[config.mk]
export PLATFORM = ihp-sg13g2
export DESIGN_NAME = stopwatch_bcd
export DESIGN_NICKNAME = d
export VERILOG_FILES = /design/src/rtl/stopwatch_bcd.sv
export SDC_FILE = /design/constraint.sdc
export NUM_CORES = 1
export LEC_CHECK = 0
export BUFFER_PORTS_ARGS = -buffer_cell sg13g2_buf_2
export CAP_MARGIN = 10
export CORE_MARGIN = 30
export CORE_UTILIZATION = 47
export CTS_BUF_LIST = sg13g2_buf_2
export DETAILED_ROUTE_END_ITERATION = 12
export GPL_ROUTABILITY_DRIVEN = 0
export PLACE_DENSITY = 0.7
export SKIP_CTS_REPAIR_TIMING = 1
export SLEW_MARGIN = 20
export SYNTH_ARGS = -nofsm -noshare
export SYNTH_HDL_FRONTEND = slang
export SYNTH_SLANG_ARGS = --single-unit
[constraint.sdc]
create_clock -name iclk -period 1.3 [get_ports iclk]
set_input_delay 0.26 -clock iclk [delete_from_list [all_inputs] [get_ports iclk]]
set_output_delay 0.26 -clock iclk [all_outputs]
set_load 0.02 [all_outputs]
[src/rtl/stopwatch_bcd.sv]
// MM:SS stopwatch with BCD digits. Slow clock and buttons are sampled as data in the iclk domain.
// Optional lap/freeze display is enabled by defining STOPWATCH_LAP_EN.
module stopwatch_bcd #(
    parameter int TICKS_PER_COUNT = 4
) (
    input  logic       iclk,
    input  logic       irst_n,
    input  logic       islowclk,
    input  logic       istartstop,
    input  logic       iclear,
`ifdef STOPWATCH_LAP_EN
    input  logic       ilap,
`endif
    output logic [3:0] osec0,
    output logic [3:0] osec1,
    output logic [3:0] omin0,
    output logic [3:0] omin1,
    output logic       orunning,
    output logic       otick,
    output logic       owrap
);

    localparam int PW = (TICKS_PER_COUNT > 1) ? $clog2(TICKS_PER_COUNT) : 1;
    localparam logic [PW-1:0] PRESC_MAX = PW'(TICKS_PER_COUNT - 1);

    typedef enum logic [1:0] {
        IDLE  = 2'd0,
        RUN   = 2'd1,
        PAUSE = 2'd2
    } state_e;

    typedef struct packed {
        logic [3:0] min1;
        logic [3:0] min0;
        logic [3:0] sec1;
        logic [3:0] sec0;
    } digits_t;

    // Each pipe is {history, sync2, sync1}; a rise is sync2 high while history still low.
    logic [2:0] slow_pipe_q, slow_pipe_d;
    logic [2:0] ss_pipe_q, ss_pipe_d;
    logic [2:0] clr_pipe_q, clr_pipe_d;
    logic       tick_pulse, ss_pulse, clr_pulse;

    state_e      state_q, state_d;
    logic [PW-1:0] presc_q, presc_d;
    digits_t     digits_q, digits_d;
    digits_t     display;
    logic        otick_q, otick_d;
    logic        owrap_q, owrap_d;
    logic        orunning_q, orunning_d;

    always_comb begin
        slow_pipe_d = {slow_pipe_q[1:0], islowclk};
        ss_pipe_d   = {ss_pipe_q[1:0], istartstop};
        clr_pipe_d  = {clr_pipe_q[1:0], iclear};
    end

    assign tick_pulse = slow_pipe_q[1] & ~slow_pipe_q[2];
    assign ss_pulse   = ss_pipe_q[1] & ~ss_pipe_q[2];
    assign clr_pulse  = clr_pipe_q[1] & ~clr_pipe_q[2];

    // NOTE: button pipes reset to all-ones so a button held through reset release is not seen as a press.
    always_ff @(posedge iclk or negedge irst_n) begin
        if (!irst_n) begin
            slow_pipe_q <= 3'b000;
            ss_pipe_q   <= 3'b111;
            clr_pipe_q  <= 3'b111;
        end else begin
            slow_pipe_q <= slow_pipe_d;
            ss_pipe_q   <= ss_pipe_d;
            clr_pipe_q  <= clr_pipe_d;
        end
    end

    // NOTE: every signal driven here gets a default first, so no path can infer a latch.
    always_comb begin
        state_d  = state_q;
        presc_d  = presc_q;
        digits_d = digits_q;
        owrap_d  = 1'b0;

        if (clr_pulse) begin
            state_d = IDLE;
        end else if (ss_pulse) begin
            case (state_q)
                IDLE:    state_d = RUN;
                RUN:     state_d = PAUSE;
                PAUSE:   state_d = RUN;
                default: state_d = IDLE;
            endcase
        end

        // Counting is judged against the current state, so a stop press still counts its tick.
        if (!clr_pulse && (state_q == RUN) && tick_pulse) begin
            if (presc_q == PRESC_MAX) begin
                presc_d = '0;
                if (digits_q.sec0 == 4'd9) begin
                    digits_d.sec0 = 4'd0;
                    if (digits_q.sec1 == 4'd5) begin
                        digits_d.sec1 = 4'd0;
                        if (digits_q.min0 == 4'd9) begin
                            digits_d.min0 = 4'd0;
                            if (digits_q.min1 == 4'd5) begin
                                digits_d.min1 = 4'd0;
                                owrap_d       = 1'b1;
                            end else begin
                                digits_d.min1 = digits_q.min1 + 4'd1;
                            end
                        end else begin
                            digits_d.min0 = digits_q.min0 + 4'd1;
                        end
                    end else begin
                        digits_d.sec1 = digits_q.sec1 + 4'd1;
                    end
                end else begin
                    digits_d.sec0 = digits_q.sec0 + 4'd1;
                end
            end else begin
                presc_d = presc_q + PW'(1);
            end
        end

        if (state_d == IDLE) begin
            digits_d = '0;
            presc_d  = '0;
        end

        otick_d    = tick_pulse;
        orunning_d = (state_d == RUN);
    end

    // NOTE: sequential state uses non-blocking assignments only, so all flops see pre-edge values.
    always_ff @(posedge iclk or negedge irst_n) begin
        if (!irst_n) begin
            state_q    <= IDLE;
            presc_q    <= '0;
            digits_q   <= '0;
            otick_q    <= 1'b0;
            owrap_q    <= 1'b0;
            orunning_q <= 1'b0;
        end else begin
            state_q    <= state_d;
            presc_q    <= presc_d;
            digits_q   <= digits_d;
            otick_q    <= otick_d;
            owrap_q    <= owrap_d;
            orunning_q <= orunning_d;
        end
    end

`ifdef STOPWATCH_LAP_EN
    logic [2:0] lap_pipe_q, lap_pipe_d;
    logic       lap_pulse;
    logic       frozen_q, frozen_d;
    digits_t    lap_digits_q, lap_digits_d;

    assign lap_pipe_d = {lap_pipe_q[1:0], ilap};
    assign lap_pulse  = lap_pipe_q[1] & ~lap_pipe_q[2];

    // A lap press in RUN toggles the freeze; entering IDLE always releases it.
    always_comb begin
        frozen_d     = frozen_q;
        lap_digits_d = lap_digits_q;
        if (state_d == IDLE) begin
            frozen_d = 1'b0;
        end else if ((state_q == RUN) && lap_pulse) begin
            frozen_d = ~frozen_q;
            if (!frozen_q) begin
                lap_digits_d = digits_q;
            end
        end
    end

    always_ff @(posedge iclk or negedge irst_n) begin
        if (!irst_n) begin
            lap_pipe_q   <= 3'b111;
            frozen_q     <= 1'b0;
            lap_digits_q <= '0;
        end else begin
            lap_pipe_q   <= lap_pipe_d;
            frozen_q     <= frozen_d;
            lap_digits_q <= lap_digits_d;
        end
    end

    assign display = frozen_q ? lap_digits_q : digits_q;
`else
    assign display = digits_q;
`endif

    assign osec0    = display.sec0;
    assign osec1    = display.sec1;
    assign omin0    = display.min0;
    assign omin1    = display.min1;
    assign otick    = otick_q;
    assign owrap    = owrap_q;
    assign orunning = orunning_q;

endmodule

[ihp-sg13g2_excerpts/config.mk]
# Some lines of ihp-sg13g2/config.mk
# The design's config.mk overrides what is set with ?=.
export DONT_USE_CELLS += \
sg13g2_lgcp_1 \
sg13g2_sighold \
sg13g2_slgcp_1 \
sg13g2_dfrbp_2
export IO_PLACER_V ?= Metal2
export IO_PLACER_H ?= Metal3
export MIN_ROUTING_LAYER    ?= Metal2
export MAX_ROUTING_LAYER    ?= Metal5
[ihp-sg13g2_excerpts/tech.lef]
# Some lines of ihp-sg13g2/lef/sg13g2_tech.lef
LAYER Metal2
  TYPE ROUTING ;
  DIRECTION VERTICAL ;
  PITCH 0.48 ;
  WIDTH 0.20 ;
END Metal2
LAYER Metal3
  TYPE ROUTING ;
  DIRECTION HORIZONTAL ;
  PITCH 0.42 ;
  WIDTH 0.20 ;
END Metal3
LAYER Metal4
  TYPE ROUTING ;
  DIRECTION VERTICAL ;
  PITCH 0.48 ;
  WIDTH 0.20 ;
END Metal4
LAYER Metal5
  TYPE ROUTING ;
  DIRECTION HORIZONTAL ;
  PITCH 0.42 ;
  WIDTH 0.20 ;
END Metal5
# Some lines of ihp-sg13g2/lef/sg13g2_stdcell.lef
SITE CoreSite
  CLASS CORE ;
  SIZE 0.48 BY 3.78 ;
END CoreSite
[ihp-sg13g2_excerpts/setRC.tcl]
# Some lines of ihp-sg13g2/setRC.tcl
# Resistance in kohm and capacitance in pF, per um of wire. Final timing uses extracted values instead.
set_layer_rc -layer Metal2 -resistance 2.53519E-03 -capacitance 1.69121E-04
set_layer_rc -layer Metal3 -resistance 1.54329E-03 -capacitance 1.82832E-04
set_layer_rc -layer Metal4 -resistance 6.31424E-04 -capacitance 1.66454E-04
set_layer_rc -layer Metal5 -resistance 6.84051E-04 -capacitance 8.57431E-05
set_wire_rc -signal -resistance 2.07259E-03 -capacitance 1.73072E-04
set_wire_rc -clock -resistance 2.48603E-03 -capacitance 1.44812E-04
[ihp-sg13g2_excerpts/cells.lib]
/* Excerpt of the cell library that the flow read, with its values unchanged. It holds, for a
   selection of cell families, the type with the most total area after synthesis. Some cells of the
   worst setup path after synthesis are included. Delay tables are given for some arcs of that path,
   cut to the rows and columns near its slews and loads. Other cells, attributes and tables are
   omitted. */
/* ihp-sg13g2/lib/sg13g2_stdcell_typ_1p20V_25C.lib */
library (sg13g2_stdcell_typ_1p20V_25C) {
  delay_model : table_lookup;
  capacitive_load_unit (1,pf);
  leakage_power_unit : "1pW";
  time_unit : "1ns";
  voltage_unit : "1V";
  nom_temperature : 25;
  nom_voltage : 1.2;
  operating_conditions (sg13g2_stdcell_typ_1p20V_25C) {
    process : 1;
    temperature : 25;
    voltage : 1.2;
  }
  lu_table_template (TIMING_DELAY_7x7ds1) {
    variable_1 : input_net_transition;
    variable_2 : total_output_net_capacitance;
  }
  cell (sg13g2_buf_4) {
    area : 14.5152;
    pin (X) {
      direction : "output";
      function : "A";
      max_capacitance : 1.2;
      timing () {
        related_pin : "A";
        timing_sense : positive_unate;
        timing_type : combinational;
        cell_fall (TIMING_DELAY_7x7ds1) {
          index_1 ("0.0186, 0.0966, 0.174");
          index_2 ("0.001, 0.0936");
          values ( \
            "0.0624446, 0.126646", \
            "0.0998451, 0.165055", \
            "0.124525, 0.191821" \
          );
        }
      }
    }
    pin (A) {
      direction : "input";
      capacitance : 0.00370215;
    }
  }
  cell (sg13g2_dfrbpq_1) {
    area : 48.9888;
    cell_leakage_power : 510.516;
    pin (Q) {
      direction : "output";
      function : "IQ";
      max_capacitance : 0.3;
      timing () {
        related_pin : "CLK";
        timing_sense : non_unate;
        timing_type : rising_edge;
        cell_rise (TIMING_DELAY_7x7ds1) {
          index_1 ("0.0186, 0.0966, 0.174");
          index_2 ("0.039, 0.0648");
          values ( \
            "0.264872, 0.336742", \
            "0.303134, 0.374646", \
            "0.328671, 0.400172" \
          );
        }
      }
    }
    pin (CLK) {
      direction : "input";
      capacitance : 0.00276968;
    }
    pin (D) {
      direction : "input";
      capacitance : 0.00141962;
    }
    pin (RESET_B) {
      direction : "input";
      capacitance : 0.00508666;
    }
    ff (IQ,IQN) {
      clear : "RESET_B'";
      clocked_on : "CLK";
      next_state : "D";
    }
  }
  cell (sg13g2_inv_4) {
    area : 10.8864;
    pin (Y) {
      direction : "output";
      function : "!(A)";
      max_capacitance : 1.2;
      timing () {
        related_pin : "A";
        timing_sense : negative_unate;
        timing_type : combinational;
        cell_fall (TIMING_DELAY_7x7ds1) {
          index_1 ("0.0966, 0.174, 0.3294");
          index_2 ("0.001, 0.0936");
          values ( \
            "0.0319803, 0.117677", \
            "0.0399339, 0.151627", \
            "0.0498548, 0.202455" \
          );
        }
      }
    }
    pin (A) {
      direction : "input";
      capacitance : 0.0112211;
    }
  }
  cell (sg13g2_mux2_1) {
    area : 18.144;
    cell_leakage_power : 246.339;
    pin (X) {
      direction : "output";
      function : "(!S*A0)+(S*A1)";
      max_capacitance : 0.3;
    }
    pin (A0) {
      direction : "input";
      capacitance : 0.00278055;
    }
    pin (A1) {
      direction : "input";
      capacitance : 0.00288461;
    }
    pin (S) {
      direction : "input";
      capacitance : 0.00505031;
    }
  }
  cell (sg13g2_nand3_1) {
    area : 9.072;
    cell_leakage_power : 87.1848;
    pin (Y) {
      direction : "output";
      function : "!(A*B*C)";
      max_capacitance : 0.3;
    }
    pin (A) {
      direction : "input";
      capacitance : 0.00287977;
    }
    pin (B) {
      direction : "input";
      capacitance : 0.00300949;
    }
    pin (C) {
      direction : "input";
      capacitance : 0.00297917;
    }
  }
  cell (sg13g2_nand4_1) {
    area : 10.8864;
    pin (Y) {
      direction : "output";
      function : "!(A*B*C*D)";
      max_capacitance : 0.3;
      timing () {
        related_pin : "A";
        timing_sense : negative_unate;
        timing_type : combinational;
        cell_fall (TIMING_DELAY_7x7ds1) {
          index_1 ("0.0966, 0.174, 0.3294");
          index_2 ("0.001, 0.0234");
          values ( \
            "0.0832838, 0.269501", \
            "0.101703, 0.302745", \
            "0.128065, 0.362824" \
          );
        }
      }
    }
    pin (A) {
      direction : "input";
      capacitance : 0.00287103;
    }
    pin (B) {
      direction : "input";
      capacitance : 0.00301034;
    }
    pin (C) {
      direction : "input";
      capacitance : 0.00302907;
    }
    pin (D) {
      direction : "input";
      capacitance : 0.00299934;
    }
  }
  cell (sg13g2_nor2_1) {
    area : 7.2576;
    cell_leakage_power : 82.9235;
    pin (Y) {
      direction : "output";
      function : "!(A+B)";
      max_capacitance : 0.3;
    }
    pin (A) {
      direction : "input";
      capacitance : 0.00304068;
    }
    pin (B) {
      direction : "input";
      capacitance : 0.00291906;
    }
  }
  cell (sg13g2_nor4_2) {
    area : 21.7728;
    pin (Y) {
      direction : "output";
      function : "!(A+B+C+D)";
      max_capacitance : 0.6;
      timing () {
        related_pin : "A";
        timing_sense : negative_unate;
        timing_type : combinational;
        cell_rise (TIMING_DELAY_7x7ds1) {
          index_1 ("0.0186, 0.0966, 0.174");
          index_2 ("0.001, 0.0468");
          values ( \
            "0.111204, 0.386114", \
            "0.13666, 0.41212", \
            "0.153314, 0.431654" \
          );
        }
      }
    }
    pin (A) {
      direction : "input";
      capacitance : 0.00575888;
    }
    pin (B) {
      direction : "input";
      capacitance : 0.00571716;
    }
    pin (C) {
      direction : "input";
      capacitance : 0.00567206;
    }
    pin (D) {
      direction : "input";
      capacitance : 0.00553397;
    }
  }
  cell (sg13g2_o21ai_1) {
    area : 9.072;
    cell_leakage_power : 126.64;
    pin (Y) {
      direction : "output";
      function : "!((A1+A2)*B1)";
      max_capacitance : 0.3;
    }
    pin (A1) {
      direction : "input";
      capacitance : 0.00337155;
    }
    pin (A2) {
      direction : "input";
      capacitance : 0.0033406;
    }
    pin (B1) {
      direction : "input";
      capacitance : 0.00320963;
    }
  }
  cell (sg13g2_or4_1) {
    area : 14.5152;
    pin (X) {
      direction : "output";
      function : "(A+B+C+D)";
      max_capacitance : 0.3;
      timing () {
        related_pin : "D";
        timing_sense : positive_unate;
        timing_type : combinational;
        cell_fall (TIMING_DELAY_7x7ds1) {
          index_1 ("0.0186, 0.0966");
          index_2 ("0.001, 0.0234, 0.039");
          values ( \
            "0.140717, 0.227439, 0.269335", \
            "0.166576, 0.253652, 0.295168" \
          );
        }
      }
    }
    pin (A) {
      direction : "input";
      capacitance : 0.00258785;
    }
    pin (B) {
      direction : "input";
      capacitance : 0.00249715;
    }
    pin (C) {
      direction : "input";
      capacitance : 0.00246439;
    }
    pin (D) {
      direction : "input";
      capacitance : 0.00238229;
    }
  }
}
Yosys cells after proc, flatten, opt, wreduce, memory -nomap -nowiden
Index checks and enable logic that the tools add are counted.
{"block": "totals", "regBits": 32, "latch_bits": 0, "ramBits": 0, "mem_bits_ro": 0, "in_bits": 5, "output_inout_bits": 19, "n_memories": 0}
{"block": "classes", "n_addsub": 5, "mul": 0, "div_mod_pow": 0, "order_cmp": 0, "n_eq_ne": 8, "shifts": 0, "mux": 22, "n_bitwise": 6, "n_reduce_logical": 15}
{"op": "$mux 16", "n": 3}
{"op": "$mux 4", "n": 5}
{"op": "$add 4x1->4 const B", "n": 4}
{"op": "$mux 12", "n": 1}
{"op": "$mux 2", "n": 5}
{"op": "$reduce_bool 2->1", "n": 5}
{"op": "$eq 4x3->1 const B", "n": 2}
{"op": "$eq 4x4->1 const B", "n": 2}
{"op": "$mux 8", "n": 1}
{"op": "$mux 1", "n": 6}
{"op": "$reduce_and 5->1", "n": 1}
{"op": "$eq 2x1->1 const B", "n": 2}
{"op": "$eq 2x2->1 const B", "n": 2}
{"op": "$logic_not 2->1", "n": 2}
{"op": "$pmux 2 s2", "n": 1}
{"op": "$reduce_and 4->1", "n": 1}
{"op": "$and 1x1->1", "n": 3}
{"op": "$not 1->1", "n": 3}
{"op": "$reduce_and 3->1", "n": 1}
{"op": "$add 2x1->2 const B", "n": 1}
{"op": "$logic_and 1x1->1", "n": 2}
{"op": "$reduce_and 2->1", "n": 1}
{"op": "$reduce_or 2->1", "n": 1}
{"op": "$logic_not 1->1", "n": 1}

Longest topological paths before layout
{"block": "logic_depth", "depth_word": 8, "ltp_mapped": 6, "depth_no_buf": 5}

Worst setup path after synthesis
OpenSTA, ideal clock, no wires.
{"block": "synth_path", "kind": "register to register", "from": "reg digits_q (netlist bit osec0[0])", "to": "reg digits_q (netlist bit omin1[2])", "arrival_time_ns": 1.100, "required_time_ns": 1.174, "setup_slack_ns": 0.074, "path_stages_with_launch": 7, "n_path_buf": 1, "synth_period_minus_slack_ns": 1.226, "path_cell_list": "dfrbpq_1 > inv_4 > nor4_2 > nand4_1 > buf_4 > or4_1 > a21oi_1"}
{"block": "synth_via", "elab_chain_cells": 3}
{"element": "start, declared", "line_no": "47", "rtl": "digits_t digits_q, digits_d;"}
{"element": "start signal, assigned", "line_no": "145", "rtl": "digits_q <= digits_d;"}
{"element": "$eq 4x4->1", "line_no": "98", "rtl": "if (digits_q.sec0 == 4'd9) begin"}
{"element": "$reduce_bool 2->1 (no line)"}
{"element": "$reduce_and 5->1 (no line)"}
Every way passes these cells.
A chain may end at the register's enable or synchronous reset.

Worst setup path in the final report
{"block": "layout_path", "from": "reg state_q[0]", "to": "reg digits_q (netlist bit osec0[1])"}
{"block": "layout_via", "elab_chain_cells": 8, "word_cells_on_any_way": 14}
{"element": "start, declared", "line_no": "45", "rtl": "state_e state_q, state_d;"}
{"element": "start signal, assigned", "line_no": "143", "rtl": "state_q <= state_d;"}
{"element": "$eq 2x2->1 or $logic_not 2->1 (tied branches)", "line_no": "86", "rtl": "case (state_q)"}
{"element": "$reduce_or 2->1 (no line)"}
{"element": "$pmux 2 s2", "line_no": "86"}
{"element": "$mux 2", "line_no": "85", "rtl": "end else if (ss_pulse) begin"}
{"element": "$mux 2", "line_no": "83", "rtl": "if (clr_pulse) begin"}
{"element": "$logic_not 2->1", "line_no": "124", "rtl": "if (state_d == IDLE) begin"}
{"element": "$reduce_bool 2->1 (no line)"}
{"element": "$reduce_and 2->1 (no line)"}
Several ways; a longest one is shown, not always the timed one.

The excerpt's cells in the synthesized netlist
{"cell_type": "dfrbpq_1", "n": 32, "area_um2": 1567.6}
{"cell_type": "mux2_1", "n": 5, "area_um2": 90.7}
{"cell_type": "o21ai_1", "n": 10, "area_um2": 90.7}
{"cell_type": "nand3_1", "n": 9, "area_um2": 81.6}
{"cell_type": "nor2_1", "n": 10, "area_um2": 72.6}
{"cell_type": "nand4_1", "n": 5, "area_um2": 54.4}
{"cell_type": "nor4_2", "n": 2, "area_um2": 43.5}
{"cell_type": "buf_4", "n": 1, "area_um2": 14.5}
{"cell_type": "or4_1", "n": 1, "area_um2": 14.5}
{"cell_type": "inv_4", "n": 1, "area_um2": 10.9}
{"cell_type": "other types (20)", "n": 63, "area_um2": 600.5}
{"cell_type": "all cells", "n": 139, "area_um2": 2641.7}

Slew, load and delay along the worst setup path after synthesis
OpenSTA, ideal clock, no wires.
{"block": "synth_path_start", "kind": "register to register", "launch_clock_arrival_ns": 0.0000}
{"cell_type": "dfrbpq_1", "pins": "CLK -> Q", "edges": "rise -> rise", "input_transition_ns": 0.0000, "load_pF": 0.0453, "arc_delay_ns": 0.2732, "t_out_ns": 0.2732}
{"cell_type": "inv_4", "pins": "A -> Y", "edges": "rise -> fall", "input_transition_ns": 0.1908, "load_pF": 0.0058, "arc_delay_ns": 0.0470, "t_out_ns": 0.3203}
{"cell_type": "nor4_2", "pins": "A -> Y", "edges": "fall -> rise", "input_transition_ns": 0.0353, "load_pF": 0.0290, "arc_delay_ns": 0.2848, "t_out_ns": 0.6051}
{"cell_type": "nand4_1", "pins": "A -> Y", "edges": "rise -> fall", "input_transition_ns": 0.3038, "load_pF": 0.0036, "arc_delay_ns": 0.1498, "t_out_ns": 0.7548}
{"cell_type": "buf_4", "pins": "A -> X", "edges": "fall -> fall", "input_transition_ns": 0.1208, "load_pF": 0.0249, "arc_delay_ns": 0.1246, "t_out_ns": 0.8794}
{"cell_type": "or4_1", "pins": "D -> X", "edges": "fall -> fall", "input_transition_ns": 0.0372, "load_pF": 0.0030, "arc_delay_ns": 0.1546, "t_out_ns": 1.0340}
{"cell_type": "a21oi_1", "pins": "A2 -> Y", "edges": "fall -> rise", "input_transition_ns": 0.0424, "load_pF": 0.0014, "arc_delay_ns": 0.0660, "t_out_ns": 1.1000}
{"block": "synth_capture", "arrival_time_ns": 1.1000, "required_time_ns": 1.1736, "setup_slack_ns": 0.0736}

==> impl_metrics.json <==
{
  "peakVddDrop_mv": 8.34,
  "first_pass_iters": 4,
  "first_iter_violations": 29,
  "max_slew_margin_pct": 91.7,
  "start_kind": "register",
  "power_density_nw_per_um2": 607,
  "drv_fanout": 0,
  "fin_skew_ns": 0.00671,
  "fill_cells": 290,
  "start_util_pct": 49.4,
  "syn_to_final_growth_pct": 14.6,
  "h-tree-depth": 3,
  "synthesis.nets": 144,
  "r2r_setup_slack_ns": 0.09,
  "synth_top_area_cell": "dfrbpq_1",
  "hpwl_um": 3410,
  "min_path_type": "in2reg",
  "holdPathStages": 1,
  "root_buffer": "buf_2",
  "fin_crit_sh_pct": 93.0,
  "clock.fmax_mhz": 827,
  "vias_per_cell": 6.08,
  "timing.rr.start": "state_q[0]$_DFF_PN0_",
  "layout_min_cycle_time_ns": 1.21,
  "total_power_mw": 1.84,
  "avgSynthCellArea_sq_um": 19.0,
  "yosysMostFrequentCell": "dfrbpq_1",
  "hold_viol_final": 0,
  "synth_flop_cell": "dfrbpq_1",
  "min_to": "slow_pipe_q[0]$_DFF_PN0_",
  "first_global_vias": 1134,
  "clk_latency_ns": 0.23,
  "hp-start": "islowclk",
  "dieArea_sq_um": 18200,
  "n_tap_cell": 0,
  "slew_violations": 0,
  "synth_commonest_cells": "32 x dfrbpq_1, 10 x nand2_1, 10 x nor2_1, 10 x o21ai_1, 9 x nand3_1",
  "grt_use_total_pct": 3.48,
  "synthesis.area_sq_um": 2640,
  "ant_nets": 0,
  "n_antenna_cell": 0,
  "tightest_slew_ns": 0.209,
  "via_count": 1118,
  "r2r_end": "osec0[1]$_DFFE_PN0P_",
  "wl_per_cell_um": 23.7,
  "finalNetCount": 191,
  "crit_path_end_kind": "register",
  "io_pins": 24,
  "path_class": "reg2reg",
  "clockBufferDepth": 2,
  "synth_top_area_share_pct": 59.3,
  "clk_pin_slew_ns": 0.05,
  "synthCells": 139,
  "reg2reg_depth": 7,
  "status": "finished clean",
  "grt_max_degree": 9,
  "max_cap_violations": 0,
  "wl_metal2_um": 2230,
  "grt_overflow_total": 0,
  "drc": 0,
  "critical_path_peak_fanout": 8,
  "yosys_warnings": 1,
  "fp.coreArea_sq_um": 5340,
  "port_buffers": 23,
  "dr.max_layer_used": "Metal5",
  "drt_wl_total_um": 4370,
  "metal4_length_um": 75,
  "synth_seq_area_share_pct": 59.3,
  "antenna_found_initial": 0,
  "cts_buffers": 9,
  "fin_area_sq_um": 3030,
  "cts.sinks": 32,
  "p_leak_nw": 158,
  "setup_viol": 0,
  "metal3_length_um": 2050,
  "rows": 19,
  "synthTopCellsByArea": "dfrbpq_1 59%, mux2_1 3.4%, o21ai_1 3.4%, nand3_1 3.1%, nand2_1 2.7%",
  "ys_types": 30,
  "placed_cell_area_sq_um": 2920,
  "cp.required_ns": 1.41,
  "layout-drive-gt1-share_pct": 22.8,
  "die_width_um": 135,
  "crit_arrival_ns": 1.32,
  "grt_pass1_wl_um": 6820,
  "ys_ff_latch": 32,
  "cts_tree": "done",
  "die_y_um": 135
}
worst max-delay path, cell delays in order, from the launching register on:
cell	delay (ns)
dfrbpq_2	0.21
nor2b_2	0.14
and4_1	0.17
buf_2	0.12
buf_2	0.12
nand2_1	0.10
or3_1	0.15
a21oi_1	0.07
registers in the layout, indices dropped and copies added (netlist names), 3 cells and up:
signal and count:
omin0 4, slow_pipe_q 3, omin1 4, osec0 4
osec1 4, ss_pipe_q 3, clr_pipe_q 3
cells by family (layout without fill, tap and decap cells):
family,Yosys count,after routing,share of synthesized area [%]
buf+inv,12,57,3.23
simple gates,67,67,24.8
xor+xnor,6,6,3.30
flops,32,32,59.3
mux,5,5,3.43
compound gates,17,17,5.91
layout by cell type (no fill, tap or decap):
cell	count
a21oi_1	6
nand2b_2	1
nor3_1	4
nand3_1	9
nor4_2	2
or2_1	2
nand3b_1	2
and3_1	2
o21ai_1	10
mux2_1	5
dfrbpq_1	31
xnor2_1	2
a22oi_1	1
nand2b_1	2
nor4_1	1
or3_1	2
nand2_2	1
xor2_1	4
nor2_1	10
nand4_1	5
inv_4	1
nor2b_2	2
and4_1	2
nand2_1	10
or4_1	1
inv_1	8
nor2b_1	5
buf_1	14
dfrbpq_2	1
and2_1	4
buf_2	34
area by class of cell:
| type | count | area [sq um] | share of cell area (%) |
|---|---|---|---|
| Inverter | 9 | 54.4 | 1.80 |
| Sequential cell | 32 | 1570 | 51.8 |
| Timing Repair Buffer | 39 | 328 | 10.8 |
| Multi-Input combinational cell | 95 | 994 | 32.8 |
| Clock buffer | 9 | 81.6 | 2.70 |
how the worst max path moves through the flow:
stage	slack [ns]	start	end	cells after the start
CTS	0.05	state_q[0]$_DFF_PN0_	osec0[1]$_DFFE_PN0P_	7
detailed placement	0.07	state_q[0]$_DFF_PN0_	osec0[1]$_DFFE_PN0P_	7
global placement	0.12	state_q[0]$_DFF_PN0_	osec0[1]$_DFFE_PN0P_	7
finish	0.09	state_q[0]$_DFF_PN0_	osec0[1]$_DFFE_PN0P_	7
global route	-0.002	state_q[0]$_DFF_PN0_	osec0[1]$_DFFE_PN0P_	7
floorplan	0.07	osec0[0]$_DFFE_PN0P_	omin1[2]$_DFFE_PN0P_	6
through the flow:
step	utilization (%)	setup slack, ns	cells	setup TNS (ns)	hold WS [ns]
after floorplan	-	0.0736	139	0	0.184
after global placement	54.7	0.117	173	0	0.185
after detailed placement	54.7	0.0723	173	0	0.184
after CTS	56.3	0.0482	182	0	0.101
after global routing	56.7	-0.00165	184	-0.00165	0.0805
final	56.7	0.0915	184	0	0.113
metal layers:
layer	vias to the layer above	GRT usage [%]
Metal1	600	-
Metal2	500	8.17
Metal5	-	0
Metal3	15	5.97
Metal4	3	0
power breakdown:
part,internal [mW],switching [mW]
registers,1.36,0.0143
clock network,0.135,0.202
logic,0.0532,0.0714
Power figures use the tool's default switching activity.
